`config.mk`:
```
export PLATFORM = asap7
export DESIGN_NAME = serial_magnitude_accumulator
export DESIGN_NICKNAME = d
export VERILOG_FILES = /design/src/rtl/cmp_pkg.sv /design/src/rtl/rel_merge.sv /design/src/rtl/serial_magnitude_accumulator.sv
export SDC_FILE = /design/constraint.sdc
export NUM_CORES = 1
export LEC_CHECK = 0
export BUFFER_PORTS_ARGS = -buffer_cell BUFx2_ASAP7_75t_R
export CAP_MARGIN = 20
export CORE_MARGIN = 1
export CORE_UTILIZATION = 60
export CORNER = BC
export DETAILED_ROUTE_END_ITERATION = 6
export GPL_TIMING_DRIVEN = 0
export PLACE_DENSITY = 0.84
export SETUP_SLACK_MARGIN = 20.0
export SLEW_MARGIN = 10
export SYNTH_ARGS = -nofsm -noshare
export SYNTH_HDL_FRONTEND = slang
export SYNTH_SLANG_ARGS = --single-unit
```
`constraint.sdc`:
```
# times in ps, capacitances in fF
create_clock -name clk -period 300 [get_ports clk]
set_input_delay 15 -clock clk [delete_from_list [all_inputs] [get_ports clk]]
set_output_delay 15 -clock clk [all_outputs]
set_load 2 [all_outputs]
```
`src/rtl/cmp_pkg.sv`:
```
// Shared definitions for the bit-serial magnitude compare path.
// Relation codes use the one_bit_comparator one-hot encoding:
// [0]=EQ, [1]=LT (A<B), [2]=GT (A>B).
// This file has no ports.
package cmp_pkg;

  localparam logic [2:0] REL_EQ   = 3'b001;
  localparam logic [2:0] REL_LT   = 3'b010;
  localparam logic [2:0] REL_GT   = 3'b100;
  localparam logic [2:0] REL_NONE = 3'b000;

  localparam int unsigned REL_EQ_B = 0;
  localparam int unsigned REL_LT_B = 1;
  localparam int unsigned REL_GT_B = 2;

  typedef enum logic [1:0] {
    IDLE,
    ACCUM,
    HOLD
  } state_e;

  // A code is legal only when exactly one relation bit is set.
  function automatic logic rel_onehot_ok(input logic [2:0] code);
    return (code == REL_EQ) || (code == REL_LT) || (code == REL_GT);
  endfunction

endpackage

```
`src/rtl/rel_merge.sv`:
```
// Combinational merge of one per-bit relation code into the running word relation.
// Ports:
//   run_i       running word relation so far
//   rel_i       incoming per-bit relation code
//   first_i     first beat of a word (running value is ignored)
//   lsb_first_i 1: codes arrive LSB first, 0: MSB first
//   run_o       next running relation
//   illegal_o   rel_i is not exactly one-hot
module rel_merge
  import cmp_pkg::*;
(
  input  logic [2:0] run_i,
  input  logic [2:0] rel_i,
  input  logic       first_i,
  input  logic       lsb_first_i,
  output logic [2:0] run_o,
  output logic       illegal_o
);

  always_comb begin
    illegal_o = ~rel_onehot_ok(rel_i);
    run_o     = run_i;
    if (first_i) begin
      run_o = rel_i;
    end else if (lsb_first_i) begin
      // Later beats are more significant, so any decision overrides.
      if (rel_i != REL_EQ) run_o = rel_i;
    end else begin
      // The most significant differing bit decides; only EQ can still change.
      if (run_i == REL_EQ) run_o = rel_i;
    end
  end

endmodule

```
`src/rtl/serial_magnitude_accumulator.sv`:
```
// Accumulates a stream of per-bit relation codes into one word relation and
// holds it until accepted downstream (valid/ready).
// Optional build macro SMA_LSB_FIRST_EN: codes arrive LSB first (default MSB first).
// Ports:
//   clk, rst        clock (rising edge), asynchronous active-high reset
//   in_valid/ready  per-bit code handshake; in_rel one-hot {GT,LT,EQ}
//   in_last         final beat of the word
//   out_valid/ready word result handshake
//   out_rel         word relation {GT,LT,EQ}, 000 when out_err
//   out_err         illegal code seen or word overflow
//   out_nbits       beats consumed for this word
module serial_magnitude_accumulator
  import cmp_pkg::*;
#(
  parameter int unsigned WIDTH = 8,
  parameter int unsigned CNT_W = $clog2(WIDTH + 1)
) (
  input  logic             clk,
  input  logic             rst,
  input  logic             in_valid,
  output logic             in_ready,
  input  logic [2:0]       in_rel,
  input  logic             in_last,
  output logic             out_valid,
  input  logic             out_ready,
  output logic [2:0]       out_rel,
  output logic             out_err,
  output logic [CNT_W-1:0] out_nbits
);

`ifdef SMA_LSB_FIRST_EN
  localparam logic LsbFirst = 1'b1;
`else
  localparam logic LsbFirst = 1'b0;
`endif

  state_e           state_q, state_d;
  logic [2:0]       run_q, run_d;
  logic [CNT_W-1:0] cnt_q, cnt_d;
  logic             err_q, err_d;
  logic             out_valid_q, out_valid_d;
  logic [2:0]       out_rel_q, out_rel_d;
  logic             out_err_q, out_err_d;
  logic [CNT_W-1:0] out_nbits_q, out_nbits_d;

  logic             beat;
  logic             first;
  logic [2:0]       run_merged;
  logic             illegal;
  logic [CNT_W-1:0] cnt_inc;
  logic             at_width;

  assign in_ready  = (state_q != HOLD);
  assign beat      = in_valid & in_ready;
  assign first     = (state_q == IDLE);
  assign cnt_inc   = first ? CNT_W'(1) : cnt_q + CNT_W'(1);
  assign at_width  = (cnt_inc == CNT_W'(WIDTH));

  rel_merge u_rel_merge (
    .run_i       (run_q),
    .rel_i       (in_rel),
    .first_i     (first),
    .lsb_first_i (LsbFirst),
    .run_o       (run_merged),
    .illegal_o   (illegal)
  );

  always_comb begin
    state_d     = state_q;
    run_d       = run_q;
    cnt_d       = cnt_q;
    err_d       = err_q;
    out_valid_d = out_valid_q;
    out_rel_d   = out_rel_q;
    out_err_d   = out_err_q;
    out_nbits_d = out_nbits_q;
    case (state_q)
      IDLE, ACCUM: begin
        if (beat) begin
          run_d = run_merged;
          cnt_d = cnt_inc;
          // Reaching WIDTH without in_last is an overflow.
          err_d = (first ? 1'b0 : err_q) | illegal | (at_width & ~in_last);
          if (in_last || at_width) begin
            state_d     = HOLD;
            out_valid_d = 1'b1;
            out_rel_d   = err_d ? REL_NONE : run_d;
            out_err_d   = err_d;
            out_nbits_d = cnt_d;
          end else begin
            state_d = ACCUM;
          end
        end
      end
      HOLD: begin
        if (out_ready) begin
          state_d     = IDLE;
          run_d       = REL_EQ;
          cnt_d       = '0;
          err_d       = 1'b0;
          out_valid_d = 1'b0;
          out_rel_d   = REL_NONE;
          out_err_d   = 1'b0;
          out_nbits_d = '0;
        end
      end
      default: state_d = IDLE;
    endcase
  end

  always_ff @(posedge clk or posedge rst) begin
    if (rst) begin
      state_q     <= IDLE;
      run_q       <= REL_EQ;
      cnt_q       <= '0;
      err_q       <= 1'b0;
      out_valid_q <= 1'b0;
      out_rel_q   <= REL_NONE;
      out_err_q   <= 1'b0;
      out_nbits_q <= '0;
    end else begin
      state_q     <= state_d;
      run_q       <= run_d;
      cnt_q       <= cnt_d;
      err_q       <= err_d;
      out_valid_q <= out_valid_d;
      out_rel_q   <= out_rel_d;
      out_err_q   <= out_err_d;
      out_nbits_q <= out_nbits_d;
    end
  end

  assign out_valid = out_valid_q;
  assign out_rel   = out_rel_q;
  assign out_err   = out_err_q;
  assign out_nbits = out_nbits_q;

endmodule
```
== After elaboration in Yosys (flattened, before gate mapping) ==
Cells that the tools add are included.

* Bits in registers: 19
* Output and inout bits: 10
* Word-level logic and storage cells: 66

* $add $sub $neg: 1
* Equality and inequality tests: 11
* Multiplexer cells: 31
* Bitwise operators: 6
* Reduce and logical (&&, ||, !) cells: 9

{| class="wikitable"
|+ Operator list
! kind !! number
|-
| 2-to-1 mux 3 bit || 8
|-
| 2-to-1 mux 4 bit || 5
|-
| one-hot mux 4 bit (2 select lines) || 2
|-
| one-hot mux 3 bit (2 select lines) || 2
|-
| != test 2 bit (second input constant) || 4
|-
| 2-to-1 mux 1 bit || 7
|-
| == test 3 x 1 -> 1 bit (second input constant) || 2
|-
| 2-to-1 mux 2 bit || 3
|-
| one-hot mux 1 bit (2 select lines) || 3
|-
| adder 4 x 1 -> 4 bit (second input constant) || 1
|-
| == test 4 bit (second input constant) || 1
|-
| one-hot mux 2 bit (2 select lines) || 1
|-
| AND reduction 4 bit || 1
|-
| == test 3 x 2 -> 1 bit (second input constant) || 1
|-
| == test 3 bit (second input constant) || 1
|-
| logical OR 1 bit || 3
|-
| AND reduction 3 bit || 1
|-
| bitwise AND 1 bit || 2
|-
| == test 2 x 1 -> 1 bit (second input constant) || 1
|-
| == test 2 bit (second input constant) || 1
|-
| logical NOT 2 bit || 1
|-
| inverter 1 bit || 2
|-
| OR 1 bit || 2
|-
| AND reduction 2 bit || 1
|-
| 2 further kinds || 2
|}

== Longest topological paths before layout ==
Gate-level depths: netlist of run 1.

* Depth after elaboration: 10
* Gate-level depth with buffers: 7

== Modules after synthesis ==
Synthesis of run 1 repeated with hierarchy kept, for this count alone.

* Cell total of the unflattened synthesis: 121
* Area, all modules: 17.059 um^2

{| class="wikitable"
|+ Modules (own cells, without submodules)
! module !! times used !! cells an instance !! area an instance (um^2) !! seq. area each (um^2)
|-
| serial_magnitude_accumulator || 1 || 105 || 15.542 || 7.203
|-
| rel_merge || 1 || 16 || 1.516 || 0.000
|}

== Worst setup path after synthesis of run 1 ==
OpenSTA, ideal clock, no wires.

* Path kind: reg-to-reg
* From: register state_q[1]
* To: register out_nbits_q[2], in the netlist out_nbits[2]
* Setup time: 14.7 ps
* Data arrival time: 170.2 ps
* Data required time: 285.3 ps
* Setup slack: 115.2 ps
* Stages on the path, launching flop included: 8
* Clock period less this slack: 184.8 ps
* Cells stage by stage: DFFASRHQNx1 BUFx6f AND2x4 AO31x2 OA21x2 BUFx6f AND4x1 AO21x2

* Longest elaborated chain between the ends: 6

{| class="wikitable"
|+ Ends and longest elaborated chain
! element !! line !! source
|-
| start, declared || serial_magnitude_accumulator.sv:37 || <nowiki>state_e state_q, state_d;</nowiki>
|-
| start signal, assigned || serial_magnitude_accumulator.sv:122 || <nowiki>state_q <= state_d;</nowiki>
|-
| logical NOT 2 bit || serial_magnitude_accumulator.sv:55, serial_magnitude_accumulator.sv:77 ||
|-
| 2-to-1 mux 4 bit || serial_magnitude_accumulator.sv:56 || <nowiki>assign cnt_inc = first ? CNT_W'(1) : cnt_q + CNT_W'(1);</nowiki>
|-
| == test 4 bit || serial_magnitude_accumulator.sv:57 || <nowiki>assign at_width = (cnt_inc == CNT_W'(WIDTH));</nowiki>
|-
| logical OR 1 bit || serial_magnitude_accumulator.sv:84 || <nowiki>if (in_last || at_width) begin</nowiki>
|-
| != test 2 bit (no source line) || - ||
|-
| AND reduction 4 bit (no source line) || - ||
|-
| end signal, assigned || serial_magnitude_accumulator.sv:129 || <nowiki>out_nbits_q <= out_nbits_d;</nowiki>
|-
| end, declared || serial_magnitude_accumulator.sv:44 || <nowiki>logic [CNT_W-1:0] out_nbits_q, out_nbits_d;</nowiki>
|}

Several ways; a longest one is shown, not always the timed one. The select of a mux whose other input is x is not followed.
A chain may end at the register's enable or synchronous reset.

== Final worst setup path of run 1 ==
* From: register state_q[0]
* To: register out_nbits_q[2], in the netlist out_nbits[2]

Same word-level chain as after synthesis.

==> results by stage, run 1 <==
Detailed routing:
- After detailed routing, the average wire length per cell comes to 1.38 um.
- For this run, design rule violations remaining after detail routing come to 0.
- The number of nets with antenna violations after routing is 0.
- The post-detailed-routing wire length is 264 um.
- Across all layers, the routed design uses 1142 vias.
- The number of optimization iterations in the first detailed-route pass is 2.
- The violation count after the first detailed-routing iteration is 13.
- After detailed routing, the number of vias per cell comes to 5.98.

Placement:
- Input and output buffers added on the ports amount to 17.
- The global placement routability congestion is 0.480.
- The number of placed instances, taps included, is 187.
- The detailed placement HPWL is 213 um.

Floorplanning:
- The floorplan step set the die width to 7.23 um.
- The die covers 52.3 um^2.
- The I/O pin count is 18.
- The area of the core region is 26.6 um^2.
- The floorplan has 19 rows.
- The initial utilization of the core area, before any placement, comes to 61.7%.
- In this run the vertical extent of the chip is 7.23 um.

Logic synthesis:
- The flip-flop and latch count after synthesis is 19.
- Of the synthesized area, sequential elements account for 43.9%.
- After synthesis, the mean cell area works out to 0.144 um^2.
- The number of distinct library cell variants in the gate-level netlist after synthesis is 28.
- The yosys synthesis warning count is 1.
- The instance count of the mapped netlist is 114.
- The mapped cell area is 16.4 um^2.

STA:
- The routed design could run at a clock period as short as 198 ps.
- The total of endpoints with negative setup slack in the final report is 0.
- For this run, the top clock speed supported by timing is 5060 MHz.
- The count of pins over their slew limit is 0.
- The final critical-path share of the clock period is 65.9%.
- Setup repair after global routing left no endpoint under its margin.
- The final clock skew is 2.55 ps.
- For the final routed database, the setup TNS stands at 0 ps.
- The worst slew margin relative to its limit is 64.6%.
- At the pin with the least slew margin, the transition time is 113 ps.
- The final count of hold timing violations was 0.

Finish:
- In the final layout, flip-flops and latches occupy 7.20 um^2.
- The synthesis-to-layout area growth is 20.9%.
- The number of antenna diodes in the final layout is 0.
- The net count reported at finish is 162.
- Measured on the finished design, the core utilization comes to 74.6%.
- The fraction of layout cells with a size suffix above 1 is 30.1%.
- The total area of multi-input combinational cells is 7.51 um^2.
- The number of inserted filler cells in the final layout is 154.
- The non-filler instance count after layout is 191.

GRT:
- The largest net degree at the start of global routing is 20.
- After global routing the overflow that remains totals 0.
- The via count of the first global-routing pass came to 1071.
- The global-route wire length before repair is 439 um.
- In the global route stage, overall resource usage came out at 6.61%.

Setup path:
- STA puts the critical path data arrival time at 220 ps.
- For this run, the slowest stage of the critical path takes 46 ps.
- In this run the critical register-to-register path is captured at out_nbits[2].
- The worst flop-to-flop path startpoint is state_q[0].
- The signal on the critical path passes through BUFx6f, NAND2x1, AO31x2, OA21x2, BUFx6f, AND4x1, AO21x2.
- The cell repeated most along the worst path is BUFx6f_ASAP7_75t_R.
- Data on the critical path is required at its endpoint by 323 ps.
- The nature of the critical path startpoint is a flip-flop.
- The highest fanout seen on the critical path is 9.
- The endpoint class of the critical path is a flip-flop.
- The number of cells on the worst reg-to-reg path is 7.
- The setup check on the worst reg-to-reg path leaves a slack of 102 ps.
- The slowest cell on the critical path is DFFASRHQNx1_ASAP7_75t_R.
- The critical path in this run is classified as flip-flop to flip-flop.

Clock network:
- TritonCTS built the clock tree.
- The number of buffers inserted to repair setup after CTS is 0.
- The clock transition at the registers of the reported paths is 24 ps.
- The clock buffer count from CTS is 3.
- The number of hold buffers added after CTS is 0.
- The maximum root-to-sink buffer count is 2.
- The root buffer cell is BUFx2_ASAP7_75t_R.
- The count of instances resized after the clock tree is built is 0.
- The total number of H-tree levels is 1.
- The total clock sinks is 19.
- The later pin in the worst-skew pair is clocked with a latency of 33 ps.

Worst hold path:
- The worst hold path begins at in_valid.
- For hold timing, the worst endpoint is run_q[1].
- The instance count along the most critical hold path is 2.
- The path class of the lowest-slack min-delay path is primary input to flip-flop.

Flow run:
- The max-cap violation count is 0.

Power:
- The leakage dissipation is 9.12 nW.
- The highest ir drop seen on vdd is 6.03 mV.
- For this design the ratio of total power to cell area is 14700 nW/um^2.

Status:
- The flow ran to the end, and the final reports show no timing, DRC or antenna violations.
[how the worst max path moves through the flow]
stage                from            to  slack [ps]  cells after the start
2_1_floorplan  state_q[1]  out_nbits[2]         115                      7
4_1_cts        state_q[0]  out_nbits[2]         103                      7
6_report       state_q[0]  out_nbits[2]         102                      7
3_3_place_gp   state_q[0]  out_nbits[2]         108                      7
5_1_grt        state_q[0]  out_nbits[2]          99                      7
3_5_place_dp   state_q[0]  out_nbits[2]         105                      7
[cell usage in the layout, fill, tap and decap left out, types with 3 or more instances in the layout]
cell,netlist,routed
OA21x2_ASAP7_75t_R,5,5
BUFx6f_ASAP7_75t_R,5,5
TIEHIx1_ASAP7_75t_R,1,19
INVx1_ASAP7_75t_R,20,20
AO21x1_ASAP7_75t_R,11,11
BUFx2_ASAP7_75t_R,0,21
NOR2x1_ASAP7_75t_R,3,3
OAI21x1_ASAP7_75t_R,3,3
NAND2x1_ASAP7_75t_R,8,8
AND2x2_ASAP7_75t_R,4,4
AO32x1_ASAP7_75t_R,5,5
OAI22x1_ASAP7_75t_R,4,4
DFFASRHQNx1_ASAP7_75t_R,19,19
AND4x1_ASAP7_75t_R,4,4
AND3x1_ASAP7_75t_R,4,4
[area by class of cell]
type / instances / area share (%)
tap: 38 / 5.58
clock buffer: 4 / 1.47
multi-input combinational: 68 / 37.8
sequential: 19 / 36.3
inverter: 21 / 4.70
buffer: 5 / 3.67
tie: 19 / 4.19
timing repair buffer: 17 / 6.25
[Yosys cell counts (all sizes together)]
| library cell | count | area (um^2) |
|---|---|---|
| AND3 | 4 | 0.350 |
| INV | 21 | 0.933 |
| AO22 | 2 | 0.262 |
| OR2 | 1 | 0.0875 |
| AOI21 | 1 | 0.117 |
| XNOR2 | 1 | 0.160 |
| OA21 | 5 | 0.510 |
| OA211 | 2 | 0.233 |
| AO32 | 5 | 0.583 |
| AOI221 | 1 | 0.204 |
| XOR2 | 2 | 0.321 |
| DFFASRHQN | 19 | 7.20 |
| NOR2 | 3 | 0.262 |
| AND2 | 5 | 0.496 |
| OR4 | 1 | 0.102 |
| AO31 | 2 | 0.467 |
| BUF | 5 | 0.729 |
| NAND2 | 8 | 0.700 |
| AO21 | 12 | 1.06 |
| OR3 | 1 | 0.0875 |
| OAI21 | 3 | 0.350 |
| NOR3 | 1 | 0.160 |
| AND4 | 4 | 0.408 |
| TIEHI | 1 | 0.0437 |
| OAI22 | 4 | 0.583 |
[where the power goes]
part           internal, mW  switching, mW
clock network        0.0178         0.0285
registers             0.101         0.0125
logic                0.0625         0.0695
[state kept, by name (all words and copies together) (netlist names)]
signal	cells
out_valid	1
out_rel	3
cnt_q	4
run_q	3
out_err	1
out_nbits	4
state_q	2
err_q	1
[layer usage]
metal  up-vias  routed length (um)  global-route usage, %
M5           0                  10                   2.99
M2         621                  95                   13.3
M1         448                   -                      -
M6           0                   0                      0
M3          62                 129                   13.8
M7           -                   0                      0
M4          11                  28                   2.44
[worst max-delay path: cells and delay by family, from the launching register on]
kind                   cells  cell delay (ps)
flip-flops                 1               46
AO/OA/AOI/OAI              3               57
buffers and inverters      2               34
AND/OR/NAND/NOR            2               49
[logic make-up (layout without fill, tap and decap cells)]
kind of cell           after synthesis  after routing  share of synthesized area (%)
AO/OA/AOI/OAI                       37             37                           26.6
XOR/XNOR                             3              3                           2.93
buffers and inverters               26             47                           10.1
flip-flops                          19             19                           43.9
other                                1             19                          0.266
AND/OR/NAND/NOR                     28             28                           16.2
[through the flow]
stage	setup WS [ps]	total power [mW]	instance area [um^2]	hold slack (ps)
4_1_cts	103	0.293	19.8	0.863
6_report	102	0.292	19.8	1.27
3_5_place_dp	105	0.248	19.6	38.7
2_1_floorplan	115	0.224	17.2	19.5
5_1_grt	99.0	0.301	19.8	0.256
3_3_place_gp	108	0.246	19.6	38.4
No activity file was read; power rests on OpenSTA's default activity.
==> run 2, diff against run 1 <==
ABC_AREA = 1   (was default)
CORE_UTILIZATION = 51   (was 60)
PLACE_DENSITY = 0.76   (was 0.84)
clock period = 180 ps   (was 300 ps; I/O delays follow)
==> run 2 against run 1 <==
Effect of this change: combinational power rose to 4.6 times the previous value; wire length rose by 29%; area after synthesis increased by 5.2%; clock skew about the same; clock power is 140% higher; critical path type unchanged; critical endpoint is now out_rel[1]; largest power group unchanged; highest routed layer unchanged.
==> results by stage, run 2 <==
Worst hold path:
- The path class of the lowest-slack min-delay path is primary input to flip-flop.

Power:
- The cell area power density is 40500 nW/um^2 (+180%).
- The highest ir drop seen on vdd was 19.3 mV (+220%).
- The leakage dissipation is 13.0 nW (+42%).
- The fraction of power spent switching nets came to 44.1% (+6.2 points).
- The internal power summed over all cells is 0.544 mW (+200%).
- The clock network power share was 11.5% (-4.4 points).
- The proportion of power drawn by flip-flops and latches was 25.6% (-13 points).
- The combinational power share came to 62.9% (+18 points).
- The switching power total is 0.430 mW (+290%).

STA:
- The slew at the pin closest to its max-slew limit is 119 ps (+5.77 ps).
- The total of endpoints with negative setup slack in the final report came to 0 (unchanged).
- The fmax was 5670 MHz (+12%).
- The sum of negative setup slack is 0 ps (unchanged).
- Setup repair after global routing could not meet its margin everywhere.
- The final count of hold timing violations came to 0 (unchanged).
- The worst slew margin relative to its limit is 62.8% (-1.8 points).
- The minimum clock period after layout is 176 ps (-21.6 ps).
- The count of pins over their slew limit was 0 (unchanged).
- The final critical-path share of the clock period is 97.9% (+32 points).
- The final clock skew is 2.56 ps (+0.0141 ps).

Placement:
- The global placement routability congestion is 0.466 (-3.0%).
- The detailed placement HPWL is 216 um (+1.5%).
- The number of buffers added on ports is 17 (unchanged).
- The placed cell count is 206 (+10%).

Finish:
- Leaving out fill and tap cells, the most frequent cell in the layout is BUFx2_ASAP7_75t_R.
- The final standard cell utilization of the core is 73.3% (-1.3 points).
- The count of antenna diodes in the layout came to 0 (unchanged).
- Compared with the post-synthesis result, the final layout area differs by 39.0%.
- Leaving out fill and tap cells, the most frequent cells in the layout are BUFx2_ASAP7_75t_R, INVx1_ASAP7_75t_R, DFFASRHQNx1_ASAP7_75t_R, TIEHIx1_ASAP7_75t_R.
- The non-filler instance count after layout is 235 (+23%).
- The net count reported at finish is 202 (+25%).
- The fraction of layout cells with a size suffix above 1 is 38.3% (+8.3 points).

Clock network:
- The TritonCTS clock tree is done.
- The tree is rooted in a BUFx2_ASAP7_75t_R.
- The maximum root-to-sink buffer count is 2 (unchanged).
- The latest clock arrival within the worst-skew pair is 34 ps (about the same).
- The total clock sinks is 19 (unchanged).
- The clock buffer count from CTS is 3 (unchanged).
- The clock transition at the registers of the reported paths is 25 ps (+2 ps).
- The total number of H-tree levels is 1 (unchanged).

Logic synthesis:
- The number of distinct library cell variants in the gate-level netlist after synthesis is 22 (-21%).
- The post-synthesis average cell area was 0.134 um^2 (-7.0%).
- The post-synthesis share of cell area spent on full adders, half adders and majority gates is 0% (unchanged).
- The commonest cells after synthesis are INVx1_ASAP7_75t_R, DFFASRHQNx1_ASAP7_75t_R, OAI21x1_ASAP7_75t_R.
- The flip-flop and latch count after synthesis is 19 (unchanged).
- The synthesized design spends more area on one cell type than any other, namely DFFASRHQNx1_ASAP7_75t_R.
- The mapped cell area was 17.3 um^2 (+5.2%).
- The simple logic cell fraction of the synthesized area is 27.0% (+11 points).
- The instance count of the mapped netlist is 129 (+13%).
- The xor and xnor area share after synthesis is 0.928% (-2.0 points).
- For this run, the leading register cell type out of synthesis is DFFASRHQNx1_ASAP7_75t_R.
- The area fraction in compound gates after synthesis is 20.3% (-6.4 points).
- The yosys synthesis warning count is 1 (unchanged).
- The sequential cell area fraction in the yosys report came to 41.7% (-2.2 points).
- The proportion of netlist area held by the largest area contributor is 41.7% (-2.2 points).
- After synthesis, the cell types taking the most area are DFFASRHQNx1_ASAP7_75t_R, OAI21x1_ASAP7_75t_R, NAND2x1_ASAP7_75t_R.
- The largest family of logic cells by synthesized area is simple AND/OR/NAND/NOR gates.
- Yosys instantiated no cell more often than INVx1_ASAP7_75t_R.
- The async set or reset register ratio after synthesis is 100% (unchanged).

Flow run:
- The max-cap violation count came to 0 (unchanged).

Setup path:
- The required time reported for the critical path endpoint is 202 ps (-120 ps).
- The most numerous cell type found on the critical path is OAI21x1_ASAP7_75t_R.
- The endpoint class of the critical path is a flip-flop.
- The critical path is of the flip-flop to flip-flop type.
- The worst setup path is launched from a flip-flop.
- The largest incremental delay on the critical path came to 48 ps (+3 ps).
- The data arrival time of the worst path was 199 ps (-22 ps).
- The highest fanout seen on the critical path is 5 (-4).
- The slowest cell on the critical path is DFFASRHQNx1_ASAP7_75t_R.
- The signal on the critical path passes through NOR2x1, NAND3x1, OAI21x1, OAI21x1, BUFx6f, NAND2x1, OAI21x1.

Floorplanning:
- The vertical extent of the die is 7.82 um (+8.2%).
- The area of the core region is 32.8 um^2 (+23%).
- The I/O pin count is 18 (unchanged).
- The overall die area is 61.2 um^2 (+17%).
- The floorplan row count was 21 (+2).
- The initial cell density of the core came to 52.7% (-9.0 points).
- The die width is 7.82 um (+8.2%).

Detailed routing:
- The number of optimization iterations in the first detailed-route pass is 2 (unchanged).
- The violation count after the first detailed-routing iteration was 4 (-9).
- The post-detailed-routing wire length is 341 um (+29%).
- The detail-routed via count per cell is 5.49 (-8.3%).
- The number of nets with antenna violations after routing is 0 (unchanged).
- The vias after detailed routing is 1289 (+13%).
- The detail-routed net length per standard cell is 1.45 um (+5.0%).
- The DRC violation count after routing came to 0 (unchanged).

Status:
- The run finished with clean final reports.

GRT:
- The global-route wire length before repair is 500 um (+14%).
- The final global-route overflow total was 0 (unchanged).
- The largest net degree at the start of global routing is 20 (unchanged).
- The via count of the first global-routing pass is 1146 (+7.0%).
- The total global routing track utilization was 6.56% (-0.046 points).
run 2: cell types whose count changed in the layout (fill, tap and decap cells not counted), sizes merged, moves of 6 or more:
cell,previous run,this run
INV,21,27
NOR2,3,16
BUF,26,49
NAND2,8,22
OAI21,3,17
run 2: kinds of logic (layout without fill, tap and decap cells):
group / count (synthesis) / after routing
and+or+nand+nor: 46 / 46
DFF: 19 / 19
other: 1 / 19
AOI/OAI and AO/OA: 32 / 32
xor gates and xnor gates: 1 / 1
buffers and inverters: 30 / 76
run 2: final cells by class:
type	instances	area, um^2
tap	42	1.22
buffer	3	0.554
multi-input combinational	79	8.75
clock buffer	4	0.452
timing repair buffer	42	3.67
tie	19	0.831
sequential	19	7.20
fill	161	8.75
inverter	27	1.33
run 2: per-layer routing:
metal | vias to the layer above | global-route usage (%) | wire, um
M1 | 503 | - | -
M2 | 697 | 13.7 | 118
M3 | 77 | 14.6 | 181
M4 | 12 | 1.67 | 32
M5 | 0 | 1.95 | 10
M6 | 0 | 0 | 0
M7 | - | 0 | 0
run 2: stage by stage:
stage / instance area, um^2 / worst slack, ps / hold slack (ps) / total power, mW
floorplan: 18.1 / -11.4 / 4.30 / 0.648
finish: 24.0 / 3.73 / 3.88 / 0.974
global route: 24.0 / -0.945 / 3.07 / 1.00
CTS: 22.7 / 10.6 / 2.13 / 0.896
global placement: 20.5 / -20.2 / 18.6 / 0.710
detailed placement: 20.5 / -22.6 / 19.0 / 0.717
run 2: power by group through the flow:
stage,sequential (mW),clock [mW],combinational [mW]
finish,0.249,0.112,0.612
global route,0.252,0.117,0.636
CTS,0.249,0.113,0.535
detailed placement,0.271,0,0.445
global placement,0.269,0,0.441
floorplan,0.267,0,0.381
run 2: critical path: cells and delay by family (launching register included):
family | cells | cell delay, ps
and+or+nand+nor | 3 | 52
AOI/OAI and AO/OA | 3 | 40
DFF | 1 | 48
buffers and inverters | 1 | 20
run 2: timing repair:
action / 4_1_cts / 5_1_grt
setup buffers: 12 / 9
hold endpoints to repair: 6 / 0
endpoints found under the setup margin: 20 / 20
resized for setup: 8 / 16
hold buffers: 4 / 0
pin swaps: 9 / 5
run 2: path summary, 6_finish.rpt:
path / from / endpoint / slack (ps) / cells past startpoint
worst max-delay path: cnt_q[0] / out_rel[1] / 4 / 7
worst min-delay path: out_ready / state_q[1] / 4 / 4
worst max register to register: cnt_q[0] / out_rel[1] / 4 / 7
worst min register to register: out_rel[0] / out_rel[0] / 47 / 3
max in group asynchronous: rst / run_q[0] / 122 / 3
min in group asynchronous: rst / out_rel[2] / 11 / 3
==> run 3, diff against run 2 <==
HOLD_SLACK_MARGIN = 10.0   (was default)
==> run 3 against run 2 <==
Effect of this change: count of clock-buffer cells in the layout is the same; largest power group unchanged; critical path type unchanged; critical path depth is the same; setup slack gained 1.1 ps.
==> results by stage, run 3 (synthesis results as in run 2) <==
Status:
- The run finished with clean final reports.

Detailed routing:
- The number of optimization iterations in the first detailed-route pass is 2 (unchanged).
- The violation count after the first detailed-routing iteration is 9 (+5).
- The DRC violation count after routing was 0 (unchanged).
- The M2 routed wirelength after detailed routing is 110 um (-6.8%).
- The detail-routed via count per cell is 5.36 (-2.3%).
- The post-detailed-routing wire length is 322 um (-5.6%).
- The vias after detailed routing is 1276 (-1.0%).
- The number of nets with antenna violations after routing is 0 (unchanged).
- The detail-routed net length per standard cell was 1.35 um (-6.8%).
- The M4 wirelength from detailed routing was 28 um (-13%).
- The length of routed M3 wiring came to 175 um (-3.3%).

Clock network:
- The latest clock arrival within the worst-skew pair came to 34 ps (about the same).
- The total clock sinks is 19 (unchanged).
- The clock transition at the registers of the reported paths is 25 ps (about the same).
- The root buffer cell is BUFx2_ASAP7_75t_R.
- The clock buffer count from CTS was 3 (unchanged).
- The TritonCTS clock tree is done.
- The total number of H-tree levels was 1 (unchanged).
- The maximum root-to-sink buffer count is 2 (unchanged).

STA:
- The final-layout worst hold slack is 9.76 ps (+5.88 ps).
- The total of endpoints with negative setup slack in the final report was 0 (unchanged).
- The final count of hold timing violations was 0 (unchanged).
- The worst slew margin relative to its limit is 62.2% (-0.60 points).
- The final clock skew came to 2.70 ps (+0.141 ps).
- The final critical-path share of the clock period was 97.3% (-0.59 points).
- Setup repair after global routing could not meet its margin everywhere.
- The count of pins over their slew limit was 0 (unchanged).
- The minimum clock period after layout is 175 ps (-1.06 ps).
- The fmax is 5710 MHz (+0.61%).
- The slew at the pin closest to its max-slew limit is 121 ps (+1.91 ps).

Setup path:
- STA classifies the critical path startpoint as a flip-flop.
- The data arrival time of the worst path is 197 ps (-2 ps).
- The required time reported for the critical path endpoint was 202 ps (about the same).
- The critical path in this run is classified as flip-flop to flip-flop.
- The endpoint class of the critical path is a flip-flop.
- The highest fanout seen on the critical path was 5 (unchanged).

GRT:
- The total global routing track utilization is 6.57% (+0.012 points).
- The via count of the first global-routing pass is 1157 (+0.96%).
- The largest net degree at the start of global routing is 20 (unchanged).
- The global-route wire length before repair is 502 um (+0.40%).
- The final global-route overflow total is 0 (unchanged).

Finish:
- The commonest non-fill, non-tap cell in the layout is BUFx2_ASAP7_75t_R.
- The net count reported at finish is 205 (+1.5%).
- Compared with the post-synthesis result, the final layout area differs by 40.3%.
- The count of antenna diodes in the layout is 0 (unchanged).
- The library cells used most frequently in the layout, excluding fill and tap cells, are BUFx2_ASAP7_75t_R, INVx1_ASAP7_75t_R, DFFASRHQNx1_ASAP7_75t_R, TIEHIx1_ASAP7_75t_R.
- The fraction of layout cells with a size suffix above 1 is 39.3% (+0.94 points).

Power:
- The proportion of power drawn by flip-flops and latches is 25.7% (about the same).
- The leakage dissipation is 13.1 nW (+1.0%).
- The clock network power share is 11.5% (about the same).
- The highest ir drop seen on vdd is 19.5 mV (+0.97%).
- The cell area power density came to 40100 nW/um^2 (-1.1%).
- The switching power total was 0.427 mW (-0.64%).
- The overall power consumption was 0.972 mW (-0.18%).
- The fraction of power spent switching nets is 43.9% (-0.20 points).
- The combinational power share came to 62.8% (about the same).
- The internal power summed over all cells is 0.545 mW (+0.19%).

Placement:
- The detailed placement HPWL was 216 um (unchanged).
- The number of buffers added on ports came to 17 (unchanged).
- The global placement routability congestion is 0.466 (unchanged).

Floorplanning:
- The initial cell density of the core is 52.7% (unchanged).
- The floorplan row count is 21 (unchanged).
- The die width came to 7.82 um (unchanged).
- The vertical extent of the die was 7.82 um (unchanged).
- The area of the core region is 32.8 um^2 (unchanged).
- The I/O pin count came to 18 (unchanged).
- The overall die area came to 61.2 um^2 (unchanged).

Worst hold path:
- The path class of the lowest-slack min-delay path is primary input to asynchronous set/reset pin.

Flow run:
- The max-cap violation count is 0 (unchanged).
==> run 3: final timing paths <==
path | depth (start not counted) | startpoint | slack [ps] | to
setup / recovery | 7 | cnt_q[0] | 5 | out_rel[0]
hold / removal | 3 | rst | 10 | out_valid
setup reg to reg | 7 | cnt_q[0] | 5 | out_rel[0]
hold reg to reg | 3 | out_rel[0] | 47 | out_rel[0]
max in group asynchronous | 3 | rst | 119 | run_q[0]
min in group clk | 5 | in_last | 12 | out_rel[0]
==> run 3: cell type report <==
| class | instances | area (um^2) |
|---|---|---|
| Tap cell | 42 | 1.22 |
| Fill cell | 160 | 8.53 |
| Inverter | 27 | 1.33 |
| Clock buffer | 4 | 0.452 |
| Timing Repair Buffer | 45 | 3.89 |
| Buffer | 3 | 0.554 |
| Multi-Input combinational cell | 79 | 8.75 |
| Tie cell | 19 | 0.831 |
| Sequential cell | 19 | 7.20 |
==> run 3: worst max-delay path, cell delays in order (launching register included) <==
cell                     delay (ps)
DFFASRHQNx1_ASAP7_75t_R          48
NOR2x1_ASAP7_75t_R               20
NAND3x1_ASAP7_75t_R              23
OAI21x1_ASAP7_75t_R              12
OAI21x1_ASAP7_75t_R              21
BUFx6f_ASAP7_75t_R               21
NAND2x1_ASAP7_75t_R               9
OAI21x1_ASAP7_75t_R               6
==> run 3: power groups by stage <==
stage / clock network (mW) / registers (mW) / logic, mW
global route: 0.116 / 0.252 / 0.634
floorplan: 0 / 0.267 / 0.381
finish: 0.112 / 0.250 / 0.611
detailed placement: 0 / 0.271 / 0.445
CTS: 0.113 / 0.249 / 0.537
global placement: 0 / 0.269 / 0.441
==> run 3: per-stage QoR <==
stage                     cell area [um^2]  worst slack, ps  utilization (%)  cells  TNS [ps]
after detailed placement              20.5            -22.6             62.7    206      -216
after global placement                20.5            -20.2             62.7    206      -185
after global routing                  24.2            0.814             74.0    238         0
final                                 24.2             4.79             74.0    238         0
after floorplan                       18.1            -11.4                -    147     -92.1
after CTS                             22.9             10.6             70.0    229         0
==> run 3: metal layers <==
| metal | up-vias | GRT usage (%) | part of all wire, % |
|---|---|---|---|
| M1 | 509 | - | - |
| M2 | 687 | 13.7 | 34 |
| M3 | 68 | 14.6 | 54 |
| M4 | 12 | 1.67 | 8.7 |
| M5 | 0 | 1.95 | 2.5 |
| M6 | 0 | 0 | 0 |
| M7 | - | 0 | 0 |
==> run 3: what timing repair did <==
| item | in CTS | in global routing |
|---|---|---|
| resized for setup | 8 | 16 |
| pin swaps | 9 | 5 |
| endpoints found under the setup margin | 20 | 20 |
| endpoints found under the hold margin | 24 | 0 |
| setup buffers | 12 | 9 |
| hold buffers | 7 | 0 |
